--- config.mk ---
export PLATFORM = ihp-sg13g2
export DESIGN_NAME = lcd_power_sequencer
export DESIGN_NICKNAME = d
export VERILOG_FILES = /design/src/rtl/lcd_power_sequencer.sv
export SDC_FILE = /design/constraint.sdc
export NUM_CORES = 1
export LEC_CHECK = 0
export BUFFER_PORTS_ARGS = -buffer_cell sg13g2_buf_2
export CORE_MARGIN = 30
export CORE_UTILIZATION = 40
export DETAILED_ROUTE_END_ITERATION = 8
export HOLD_SLACK_MARGIN = 0.15
export PLACE_DENSITY = 0.64
export SLEW_MARGIN = 20
export SYNTH_ARGS = -nofsm -noshare
export SYNTH_HDL_FRONTEND = slang
export SYNTH_SLANG_ARGS = --single-unit
--- constraint.sdc ---
create_clock -name vga_clk -period 2.75 [get_ports vga_clk]
set_input_delay 0.55 -clock vga_clk [delete_from_list [all_inputs] [get_ports vga_clk]]
set_output_delay 0.55 -clock vga_clk [all_outputs]
set_load 0.02 [all_outputs]
--- src/rtl/lcd_power_sequencer.sv ---
// Purpose: sequences LCD bring-up (timing gen -> DISP -> backlight) and the reverse tear-down, with a vsync watchdog.
// Latency: all outputs registered; step delays are T_PWR_CYC clocks or N_FRAMES_* vsync rising edges.
// Backpressure: none; pwr_req is a level and is ignored until an in-progress power-down completes.
// Optional: define LCD_PWR_FRAME_CNT_EN to add a 16-bit saturating frame counter that runs while ON.
module lcd_power_sequencer #(
    parameter int T_PWR_CYC     = 1000,
    parameter int N_FRAMES_DISP = 2,
    parameter int N_FRAMES_BL   = 4,
    parameter int VS_TIMEOUT    = 200000,
    parameter int CNT_W         = 20
) (
    input  logic        vga_clk,
    input  logic        rst,
    input  logic        pwr_req,
    input  logic        vs,
    output logic        tg_en,
    output logic        lcd_disp,
    output logic        bl_en,
    output logic        busy,
    output logic        fault,
    output logic [3:0]  state
`ifdef LCD_PWR_FRAME_CNT_EN
    ,
    output logic [15:0] frame_cnt
`endif
);

    localparam int FRM_MAX = (N_FRAMES_DISP > N_FRAMES_BL) ? N_FRAMES_DISP : N_FRAMES_BL;
    localparam int FRM_W   = $clog2(FRM_MAX + 1);

    typedef enum logic [3:0] {
        S_OFF       = 4'd0,
        S_PWR_WAIT  = 4'd1,
        S_TG_WAIT   = 4'd2,
        S_DISP_WAIT = 4'd3,
        S_ON        = 4'd4,
        S_BL_OFF    = 4'd5,
        S_DISP_OFF  = 4'd6,
        S_TG_OFF    = 4'd7,
        S_FAULT     = 4'd8
    } state_e;

    state_e             state_q, state_d;
    logic [CNT_W-1:0]   cyc_cnt_q, cyc_cnt_d;
    logic [FRM_W-1:0]   frm_cnt_q, frm_cnt_d;
    logic               vs_q;
    logic               tg_en_q, lcd_disp_q, bl_en_q, busy_q, fault_q;
    logic               vs_rise;
    logic               frame_state;
    logic               wd_expired;
    logic               cyc_done;
    logic               disp_frames_done;
    logic               bl_frames_done;
`ifdef LCD_PWR_FRAME_CNT_EN
    logic [15:0]        frame_cnt_q, frame_cnt_d;
`endif

    assign vs_rise          = vs & ~vs_q;
    assign frame_state      = (state_q == S_TG_WAIT) || (state_q == S_DISP_WAIT) ||
                              (state_q == S_BL_OFF)  || (state_q == S_DISP_OFF);
    assign wd_expired       = frame_state && (cyc_cnt_q == CNT_W'(VS_TIMEOUT - 1));
    assign cyc_done         = (cyc_cnt_q == CNT_W'(T_PWR_CYC - 1));
    assign disp_frames_done = vs_rise && (frm_cnt_q == FRM_W'(N_FRAMES_DISP - 1));
    assign bl_frames_done   = vs_rise && (frm_cnt_q == FRM_W'(N_FRAMES_BL - 1));

    // Next state and counters; watchdog expiry outranks pwr_req and frame ticks.
    always_comb begin
        state_d   = state_q;
        cyc_cnt_d = cyc_cnt_q;
        frm_cnt_d = frm_cnt_q;
        case (state_q)
            S_OFF:       if (pwr_req) state_d = S_PWR_WAIT;
            S_PWR_WAIT:  if (!pwr_req) state_d = S_OFF;
                         else if (cyc_done) state_d = S_TG_WAIT;
            S_TG_WAIT:   if (wd_expired) state_d = S_FAULT;
                         else if (!pwr_req) state_d = S_DISP_OFF;
                         else if (disp_frames_done) state_d = S_DISP_WAIT;
            S_DISP_WAIT: if (wd_expired) state_d = S_FAULT;
                         else if (!pwr_req) state_d = S_BL_OFF;
                         else if (bl_frames_done) state_d = S_ON;
            S_ON:        if (!pwr_req) state_d = S_BL_OFF;
            S_BL_OFF:    if (wd_expired) state_d = S_FAULT;
                         else if (bl_frames_done) state_d = S_DISP_OFF;
            S_DISP_OFF:  if (wd_expired) state_d = S_FAULT;
                         else if (disp_frames_done) state_d = S_TG_OFF;
            S_TG_OFF:    if (cyc_done) state_d = S_OFF;
            S_FAULT:     if (!pwr_req) state_d = S_OFF;
            default:     state_d = S_OFF;
        endcase

        // A tick landing on the entry edge is swallowed by the entry clear.
        if (state_d != state_q) begin
            cyc_cnt_d = '0;
            frm_cnt_d = '0;
        end else if (vs_rise) begin
            cyc_cnt_d = '0;
            if (frame_state) frm_cnt_d = frm_cnt_q + 1'b1;
        end else if (frame_state || (state_q == S_PWR_WAIT) || (state_q == S_TG_OFF)) begin
            cyc_cnt_d = cyc_cnt_q + 1'b1;
        end
    end

`ifdef LCD_PWR_FRAME_CNT_EN
    // Frames seen while ON, restarted on every ON entry and held at all-ones.
    always_comb begin
        frame_cnt_d = frame_cnt_q;
        if (state_d == S_ON && state_q != S_ON)
            frame_cnt_d = '0;
        else if (state_q == S_ON && vs_rise && frame_cnt_q != 16'hFFFF)
            frame_cnt_d = frame_cnt_q + 16'd1;
    end
`endif

    // State, counters and outputs decoded from the next state so enables move on the transition edge.
    always_ff @(posedge vga_clk) begin
        if (rst) begin
            state_q    <= S_OFF;
            cyc_cnt_q  <= '0;
            frm_cnt_q  <= '0;
            vs_q       <= 1'b1;
            tg_en_q    <= 1'b0;
            lcd_disp_q <= 1'b0;
            bl_en_q    <= 1'b0;
            busy_q     <= 1'b0;
            fault_q    <= 1'b0;
`ifdef LCD_PWR_FRAME_CNT_EN
            frame_cnt_q <= '0;
`endif
        end else begin
            state_q    <= state_d;
            cyc_cnt_q  <= cyc_cnt_d;
            frm_cnt_q  <= frm_cnt_d;
            vs_q       <= vs;
            tg_en_q    <= state_d inside {S_TG_WAIT, S_DISP_WAIT, S_ON, S_BL_OFF, S_DISP_OFF};
            lcd_disp_q <= state_d inside {S_DISP_WAIT, S_ON, S_BL_OFF};
            bl_en_q    <= (state_d == S_ON);
            busy_q     <= !(state_d inside {S_OFF, S_ON, S_FAULT});
            fault_q    <= (state_d == S_FAULT);
`ifdef LCD_PWR_FRAME_CNT_EN
            frame_cnt_q <= frame_cnt_d;
`endif
        end
    end

    assign tg_en    = tg_en_q;
    assign lcd_disp = lcd_disp_q;
    assign bl_en    = bl_en_q;
    assign busy     = busy_q;
    assign fault    = fault_q;
    assign state    = state_q;
`ifdef LCD_PWR_FRAME_CNT_EN
    assign frame_cnt = frame_cnt_q;
`endif

endmodule

==> results of run 1 <==
[final cells by class]
type / count / area, um^2 / share of cell area
multi-input combinational: 175 / 1960 / 0.471
tie: 32 / 232 / 0.0560
sequential: 32 / 1570 / 0.378
inverter: 11 / 59.9 / 0.0144
clock buffer: 9 / 131 / 0.0315
timing repair buffer: 25 / 203 / 0.0490
[final timing paths]
| path | to | cells past startpoint |
|---|---|---|
| worst min register to register | cyc_cnt_q[19]$_SDFFE_PP0P_ | 2 |
| worst max register to register | cyc_cnt_q[19]$_SDFFE_PP0P_ | 8 |
| worst min-delay path | cyc_cnt_q[19]$_SDFFE_PP0P_ | 2 |
| worst max-delay path | cyc_cnt_q[19]$_SDFFE_PP0P_ | 8 |
[power groups by stage]
stage	combinational [W]	clock (W)	sequential [W]
6_report	0.0000506	0.000222	0.000634
5_1_grt	0.0000567	0.000252	0.000633
4_1_cts	0.0000503	0.000232	0.000633
3_5_place_dp	0.0000499	0	0.000640
3_3_place_gp	0.0000498	0	0.000640
2_1_floorplan	0.0000565	0	0.000641
[cells in the mapped netlist (all sizes together)]
cell type  instances  area, um^2
inv               11        59.9
nor2b              5        45.4
and3               2        25.4
dfrbpq            32        1570
nor4               4        54.4
nand3             11        99.8
or2                5        47.2
nand2b            10        90.7
xnor2             15         218
nand4              6        65.3
xor2               9         131
or3                1        14.5
mux2               3        56.2
a21o               3        38.1
o21ai              7        63.5
and2               5        45.4
nor2              15         123
a221oi             3        43.5
a21oi             12         109
tiehi              1        7.26
a22oi              4        43.4
nand2             12        87.1
buf               10         216
nand3b             2        25.4
and4               1        14.5
or4                5        74.4
nor3              35         441
[through the flow]
stage	worst slack, ns	cells	util	cell area, um^2
2_1_floorplan	0.964	260	-	4030
3_3_place_gp	0.707	275	0.439	4020
3_5_place_dp	0.642	275	0.439	4020
4_1_cts	0.711	284	0.453	4150
5_1_grt	0.561	284	0.453	4150
6_report	0.711	284	0.453	4150
[state kept, by name, summed over array words and instances (netlist names)]
register / cells
fault: 1
state: 3
frm_cnt_q: 3
tg_en: 1
lcd_disp: 1
cyc_cnt_q: 20
busy: 1
bl_en: 1
vs_q: 1
[worst max-delay path: stages (launching register included)]
cell and delay [ns]:
dfrbpq_1 0.26, and2_1 0.14, mux2_2 0.22, nor4_2 0.26, nor2_2 0.10, a221oi_1 0.33, a21o_1 0.27, buf_1 0.24
nor3_1 0.10
[layer usage]
layer,vias up,track usage,share of wire
Metal3,28,0.0540,0.42
Metal5,-,0,0
Metal4,0,0,0.016
Metal2,741,0.0890,0.56
Metal1,910,-,-
[logic make-up after synthesis]
kind of cell	synth area share
flip-flops	0.412
buffers and inverters	0.0725
multiplexers	0.0148
AND/OR/NAND/NOR	0.329
other	0.00191
XOR/XNOR	0.0915
AO/OA/AOI/OAI	0.0781
==> flow_summary.json, run 1 <==
{
  "status": "finished, final reports clean",
  "ant_nets": 0,
  "switching_power_w": 0.000142,
  "synth_cell_type_count": 36,
  "wl_per_cell_um": 20.9,
  "worstMarginPinSlew_ns": 0.361,
  "syn_inst": 229,
  "fin_crit_ns": 2.04,
  "drv_fanout": 0,
  "path_class": "register to register",
  "cp-start-kind": "register",
  "wirelength_mm": 5.95,
  "combPwrFrac": 0.056,
  "initial_core_util": 0.415,
  "floorplan.die_area_mm2": 0.0248,
  "globalplace.congestion": 0.458,
  "most-common-layout-cells": "dfrbpq_1, tiehi, nor3_1",
  "grt_setup_unrepaired": "no",
  "min_period_over_period": 0.742,
  "pwr-share-clk": 0.245,
  "p_per_area_mw_per_mm2": 218,
  "fin_nets": 290,
  "p_int_w": 0.000764,
  "taps": 0,
  "fmax_mhz": 490,
  "clock_latency_ns": 0.22,
  "p_sw_frac": 0.156,
  "num_rows": 25,
  "finalSetupViolCount": 0,
  "core_mm2": 0.00916,
  "root_buffer": "buf_4",
  "ir_worst_vdd_mv": 2.12,
  "drcViolationCount": 0,
  "drtPass1Iterations": 4,
  "fp.dieW_um": 158,
  "hold_class": "register to register",
  "yosysSeqAreaShare": 0.412,
  "worstPathArrival_ns": 2.13,
  "r2r_slack_ns": 0.71,
  "fin_skew_ns": 0.00460,
  "netlist_area_mm2": 0.00381,
  "cts_made_buffers": 9,
  "holdCritStartpoint": "cyc_cnt_q[19]$_SDFFE_PP0P_",
  "r2r-start": "state[2]$_SDFF_PP0_",
  "metal2_length_mm": 3.35,
  "cts_num_sinks": 32,
  "power_leakage_nw": 323,
  "grtUsageTotal": 0.0348,
  "syn_avg_cell_area_um2": 16.6,
  "seqPwrFrac": 0.699,
  "ys_seq_elements": 32,
  "die_h_um": 158,
  "critPathMaxFanout": 8,
  "antenna_found_initial": 0,
  "grt_pass1_wl_mm": 9.76,
  "max_slew_margin": 0.856,
  "critical_path_required_ns": 2.84,
  "hpwl_mm": 4.72,
  "maxSlewViolCount": 0,
  "cts_max_path_buffers": 2,
  "drtIter0Drc": 64,
  "num_vias": 1679,
  "pin_count": 13,
  "grt_pass1_vias": 1745,
  "insertedDiodeCount": 0,
  "nFillCells": 570,
  "grt_max_degree": 9,
  "finalSetupTns_ns": 0,
  "ctsResizeCount": 0,
  "max_cap_violations": 0,
  "post_cts.repair.setup_buffers": 0,
  "final_hold_viol_count": 0,
  "crit_path_start": "state[2]$_SDFF_PP0_",
  "syn_to_final_growth_pct": 9.01,
  "ys_warn_count": 1,
  "drive_gt1_frac": 0.165,
  "critPathCaptureType": "register",
  "vias_per_cell": 5.91,
  "cts_htree_levels": 3,
  "port_buffers": 12,
  "whs_ns": 0.353,
  "routed-wl-metal3_mm": 2.50,
  "clk_pin_slew_ns": 0.04,
  "cts_tree": "built",
  "p_total_w": 0.000906,
  "cts_hold_buffers": 0,
  "dr_wl_metal4_um": 95,
  "overflow": 0
}
Note: power is estimated with default switching activity, not from simulation.
==> inputs of run 2 (changes only) <==
- ABC_AREA: default -> 1
- PLACE_DENSITY: 0.64 -> 0.67
- clock period: 2.75 -> 1.85 ns (I/O delays scaled with it)
==> run 2 against run 1 <==
Effect of this change:
- sequential power grew 48%
- sequential share of layout area is 0.34 points higher
- final cell count rose by 14%
- clock skew decreased by 0.0012 ns
- global-route usage shrank 0.15 points
- synthesized cell count rose by 16%
- clock power up 49%
- flip-flop and latch count unchanged
- via count fell by 2.1%
- combinational power is 10% lower
- first-iteration DRC count is 9.4% higher
- clock-buffer cell count unchanged
- largest cell class unchanged
- highest routed layer unchanged
==> flow_summary.json, run 2 <==
{
  "min_period_over_period": 0.893,
  "yosys-top-cells-area": "dfrbpq_1, nor2_1, nand2_1",
  "synth_comb_area_leader": "simple AND/OR/NAND/NOR gates",
  "worstMarginPinSlew_ns": 0.214,
  "vias_per_cell": 5.09,
  "ys.flop_type": "dfrbpq_1",
  "yosys.area_share.simple": 0.389,
  "grt_pass1_vias": 1673,
  "drcViolationCount": 0,
  "port_buffers": 12,
  "synth_common_cells": "nor2_1, nand2_1, dfrbpq_1",
  "combPwrFrac": 0.035,
  "cts_num_sinks": 32,
  "num_rows": 25,
  "p_sw_frac": 0.143,
  "synth-xor-area-share": 0.0645,
  "critPathMaxFanout": 8,
  "finalSetupViolCount": 0,
  "critPathCaptureType": "register",
  "syn_inst": 265,
  "path_class": "register to register",
  "antenna_found_initial": 0,
  "switching_power_w": 0.000188,
  "yosys.area.top_type": "dfrbpq_1",
  "ant_nets": 0,
  "final_hold_viol_count": 0,
  "num_vias": 1643,
  "clock_latency_ns": 0.22,
  "fin_ws_ns": 0.197,
  "path_delay_family": "simple AND/OR/NAND/NOR gates",
  "yosysMostFrequentCell": "nor2_1",
  "grt_max_degree": 9,
  "finalCoreUtilization": 0.461,
  "overflow": 0,
  "status": "finished, final reports clean",
  "p_per_area_mw_per_mm2": 320,
  "globalplace.congestion": 0.520,
  "pin_count": 13,
  "critical-path-max-stage-delay_ns": 0.22,
  "ir_worst_vdd_mv": 4.30,
  "dpl.cell_count": 314,
  "wl_per_cell_um": 16.9,
  "core_mm2": 0.00894,
  "floorplan.die_area_mm2": 0.0240,
  "fp.dieW_um": 155,
  "insertedDiodeCount": 0,
  "taps": 0,
  "cp-start-kind": "register",
  "pre_cts_ws_ns": 0.116,
  "max_cap_violations": 0,
  "drtIter0Drc": 70,
  "fmax_mhz": 605,
  "cts_tree": "built",
  "root_buffer": "buf_4",
  "hold_class": "input port to register",
  "critical_path.slowest_cell": "dfrbpq_1",
  "maxSlewViolCount": 0,
  "instances_no_fill": 323,
  "grt_pass1_wl_mm": 9.09,
  "ys_seq_elements": 32,
  "fin_skew_ns": 0.00339,
  "clk_pin_slew_ns": 0.04,
  "cts_made_buffers": 9,
  "path_buf_inv": 1,
  "ys_warn_count": 1,
  "grtUsageTotal": 0.0332,
  "largest_reg_flops": 20,
  "wirelength_mm": 5.46,
  "synth_mux_area_frac": 0,
  "most-common-layout-cells": "nor2_1, nand2_1, tiehi",
  "drtPass1Iterations": 4,
  "cts_htree_levels": 3,
  "syn_to_final_growth_pct": 14.4,
  "nFillCells": 556,
  "die_h_um": 155,
  "p_int_w": 0.00113,
  "worstPathArrival_ns": 1.75,
  "initial_core_util": 0.403,
  "syn_avg_cell_area_um2": 13.6,
  "drv_fanout": 0,
  "regMostFlops": "cyc_cnt_q",
  "final_common_cell": "nor2_1",
  "synth_cell_type_count": 23,
  "fin_nets": 329,
  "power_leakage_nw": 314,
  "max_slew_margin": 0.915,
  "drive_gt1_frac": 0.180,
  "yosysSeqAreaShare": 0.436,
  "critical_path_required_ns": 1.95,
  "fin_crit_ns": 1.65,
  "pwr-share-clk": 0.252,
  "synth_compound_area_frac": 0.0454,
  "hpwl_mm": 4.43,
  "synth_top_area_share": 0.436,
  "seqPwrFrac": 0.714,
  "crit_chain": "nand3_1, nor2_1, nand3_1, nor2_2, nor2_1, nor2b_2, nand2_2, nand2_1, nand2_1, nor2_1, nand3_1, buf_4, nor2b_1",
  "netlist_area_mm2": 0.00360,
  "cts_max_path_buffers": 2
}
## run 2: cell count changes in the layout (fill, tap and decap cells not counted), moves of 5 or more
cell      before  now
nand3_1       11   17
and2_1         5    0
nand2_1       12   44
inv_1         11   31
nand2b_1      10    4
nor3_1        18    7
nand4_1        6    1
nor3_2        17    2
buf_1         13    6
xor2_1         9    3
nor2_1        11   46
nor2b_2        0   19
## run 2: worst paths after layout
path	from	slack, ns	endpoint	cells after the start
setup / recovery	cyc_cnt_q[0]$_SDFFE_PP0P_	0.20	cyc_cnt_q[5]$_SDFFE_PP0P_	13
hold / removal	rst	0.31	busy$_SDFF_PP0_	2
hold reg to reg	frm_cnt_q[2]$_SDFFE_PP0P_	0.35	frm_cnt_q[2]$_SDFFE_PP0P_	2
setup reg to reg	cyc_cnt_q[0]$_SDFFE_PP0P_	0.20	cyc_cnt_q[5]$_SDFFE_PP0P_	13
## run 2: metal layers
metal   GRT usage  vias up  wire length [um]
Metal2     0.0795      684              2940
Metal5          0        -                 0
Metal3     0.0558       28              2420
Metal4          0        0               107
Metal1          -      931                 -
## run 2: power by group through the flow
| stage | Clock, W | Sequential, W | Combinational (W) |
|---|---|---|---|
| floorplan | 0 | 0.000951 | 0.0000304 |
| global placement | 0 | 0.000950 | 0.0000430 |
| detailed placement | 0 | 0.000950 | 0.0000434 |
| CTS | 0.000344 | 0.000940 | 0.0000437 |
| global route | 0.000374 | 0.000939 | 0.0000517 |
| finish | 0.000331 | 0.000940 | 0.0000455 |
## run 2: cells by family (layout without fill, tap and decap cells)
kind of cell              Yosys count  in the layout
xor gates and xnor gates           16             16
AOI/OAI and AO/OA                  18             18
buffers and inverters              37             64
and+or+nand+nor                   161            161
other                               1             32
DFF                                32             32
## run 2: worst reg2reg max path: stages (launching register included)
cell and delay [ns]:
dfrbpq_1 0.22, nand3_1 0.17, nor2_1 0.13, nand3_1 0.13
nor2_2 0.12, nor2_1 0.07, nor2b_2 0.07, nand2_2 0.08
nand2_1 0.04, nand2_1 0.05, nor2_1 0.10, nand3_1 0.15
buf_4 0.15, nor2b_1 0.06
## run 2: final cells by class
class / instances / area (um^2) / share of cell area
Multi-Input combinational cell: 195 / 1800 / 0.438
Sequential cell: 32 / 1570 / 0.381
Tie cell: 32 / 232 / 0.0564
Timing Repair Buffer: 21 / 191 / 0.0463
Inverter: 34 / 191 / 0.0463
Clock buffer: 9 / 131 / 0.0317
## run 2: metrics by stage
stage               TNS (ns)  power [W]  hold slack, ns  cell area [um^2]
global route        -0.00407    0.00136           0.298              4120
global placement           0   0.000993           0.345              3960
CTS                        0    0.00133           0.305              4100
detailed placement         0   0.000994           0.343              3960
finish                     0    0.00132           0.313              4120
floorplan                  0   0.000981           0.319              3820
## run 2: timing repair
action                                  4_1_cts  5_1_grt
resized for setup                             0        6
hold buffers                                  0        0
setup buffers                                 0        0
endpoints found under the setup margin        0       20
==> inputs of run 3 (changes only) <==
- ABC_AREA: 1 -> default
- PLACE_DENSITY: 0.67 -> 0.66
- SLEW_MARGIN: 20 -> 0
==> run 3 against run 2 <==
Effect of this change:
- fmax decreased by 2.4%
- total power increased by 2.4%
- largest cell class unchanged
- critical endpoint is now cyc_cnt_q[6]$_SDFFE_PP0P_
- die area increased by 3.5%
- global-route usage increased by 0.17 points
- sequential share of layout area decreased by 0.69 points
- combinational power increased by 67%
- clock power about the same
- register-to-register slack got worse by 0.04 ns
- clock skew increased by 0.0013 ns
- via count decreased by 0.18%
==> flow_summary.json, run 3 (synthesis gave the netlist of run 1 again) <==
{
  "worstPathArrival_ns": 1.79,
  "drive_gt1_frac": 0.166,
  "fp.dieW_um": 158,
  "status": "finished, final reports clean",
  "regMostFlops": "cyc_cnt_q",
  "fin_ws_ns": 0.156,
  "initial_core_util": 0.415,
  "num_vias": 1640,
  "cts_num_sinks": 32,
  "cts_max_path_buffers": 2,
  "finalSetupViolCount": 0,
  "ant_nets": 0,
  "final_hold_viol_count": 0,
  "ir_worst_vdd_mv": 2.31,
  "floorplan.die_area_mm2": 0.0248,
  "core_mm2": 0.00916,
  "max_slew_margin": 0.891,
  "p_int_w": 0.00114,
  "grt_setup_unrepaired": "no",
  "p_per_area_mw_per_mm2": 322,
  "min_period_over_period": 0.916,
  "cts_made_buffers": 9,
  "placed_cell_area_mm2": 0.00406,
  "drtIter0Drc": 95,
  "ctsResizeCount": 0,
  "stdcell_area_mm2": 0.00419,
  "root_buffer": "buf_4",
  "drtPass1Iterations": 4,
  "power_leakage_nw": 324,
  "drcViolationCount": 0,
  "max_cap_violations": 0,
  "critPathCaptureType": "register",
  "seqPwrFrac": 0.698,
  "grtUsageTotal": 0.0349,
  "pin_count": 13,
  "finalCoreUtilization": 0.457,
  "drv_fanout": 0,
  "grt_max_degree": 9,
  "cp-start-kind": "register",
  "fin_crit_ns": 1.69,
  "pre_cts_ws_ns": 0.178,
  "globalplace.congestion": 0.466,
  "grt_pass1_wl_mm": 9.62,
  "pwr-share-clk": 0.245,
  "fin_skew_ns": 0.00471,
  "critical_path_required_ns": 1.94,
  "fin_nets": 295,
  "overflow": 0,
  "largest_reg_flops": 20,
  "worstMarginPinSlew_ns": 0.272,
  "p_sw_frac": 0.157,
  "wl_per_cell_um": 20.7,
  "die_h_um": 158,
  "post_cts.repair.setup_buffers": 0,
  "maxSlewViolCount": 0,
  "insertedDiodeCount": 0,
  "num_rows": 25,
  "metal2_length_mm": 3.24,
  "p_total_w": 0.00135,
  "vias_per_cell": 5.67,
  "clock_latency_ns": 0.23,
  "cts_htree_levels": 3,
  "cts_hold_buffers": 0,
  "hpwl_mm": 4.75,
  "most-common-layout-cells": "dfrbpq_1, tiehi, nor3_1",
  "critPathMaxFanout": 8,
  "wirelength_mm": 5.98,
  "taps": 0,
  "switching_power_w": 0.000212,
  "port_buffers": 12,
  "cts_tree": "built",
  "finalSetupTns_ns": 0,
  "clk_pin_slew_ns": 0.04,
  "grt_pass1_vias": 1714,
  "antenna_found_initial": 0,
  "combPwrFrac": 0.056,
  "hold_class": "input port to register",
  "syn_to_final_growth_pct": 10.0,
  "dr_wl_metal4_um": 66,
  "routed-wl-metal3_mm": 2.67,
  "fmax_mhz": 590,
  "path_class": "register to register"
}
[run 3: cell types whose count changed in the layout (fill, tap and decap cells not counted), moves of 6 or more]
cell,change
nor3_1,+11
nand2b_1,+6
inv_1,-20
nor2b_2,-19
nand2_1,-32
nor2_1,-35
nor3_2,+15
nand3_1,-6
xor2_1,+6
buf_1,+11
[run 3: worst paths after layout]
| kind | startpoint | to | slack [ns] | cells past startpoint |
|---|---|---|---|---|
| worst min-delay path | rst | fault$_SDFF_PP0_ | 0.31 | 2 |
| worst min register to register | cyc_cnt_q[19]$_SDFFE_PP0P_ | cyc_cnt_q[19]$_SDFFE_PP0P_ | 0.34 | 2 |
| worst max-delay path | state[2]$_SDFF_PP0_ | cyc_cnt_q[6]$_SDFFE_PP0P_ | 0.16 | 9 |
| worst max register to register | state[2]$_SDFF_PP0_ | cyc_cnt_q[6]$_SDFFE_PP0P_ | 0.16 | 9 |
[run 3: layout make-up]
cell class | count | area (um^2)
timing repair buffer | 30 | 241
multi-input combinational | 175 | 1960
tie | 32 | 232
sequential | 32 | 1570
fill | 555 | 4980
inverter | 11 | 59.9
clock buffer | 9 | 131
[run 3: through the flow]
step                      hold WS [ns]  cells
after floorplan                  0.313    260
after global placement           0.342    280
after detailed placement         0.330    280
after CTS                        0.310    289
after global routing             0.299    289
final                            0.313    289
[run 3: power by group through the flow]
stage	clock (W)	sequential [W]	combinational, W
final	0.000331	0.000942	0.0000762
after global routing	0.000374	0.000941	0.0000852
after CTS	0.000343	0.000942	0.0000760
after detailed placement	0	0.000952	0.0000756
after global placement	0	0.000952	0.0000754
after floorplan	0	0.000953	0.0000839
[run 3: per-layer routing]
| layer | global-route usage | share of wire | vias to the layer above |
|---|---|---|---|
| Metal1 | - | - | 917 |
| Metal4 | 0.00222 | 0.011 | 0 |
| Metal5 | 0 | 0 | - |
| Metal2 | 0.0816 | 0.54 | 714 |
| Metal3 | 0.0586 | 0.45 | 9 |
[run 3: critical path, stage by stage, from the launching register on]
cell and delay, ns:
dfrbpq_1 0.24, buf_1 0.16, nand2b_1 0.21, mux2_1 0.17, a21oi_1 0.12, a22oi_1 0.11, xnor2_1 0.11, a21o_1 0.15
buf_1 0.18, nor3_1 0.12
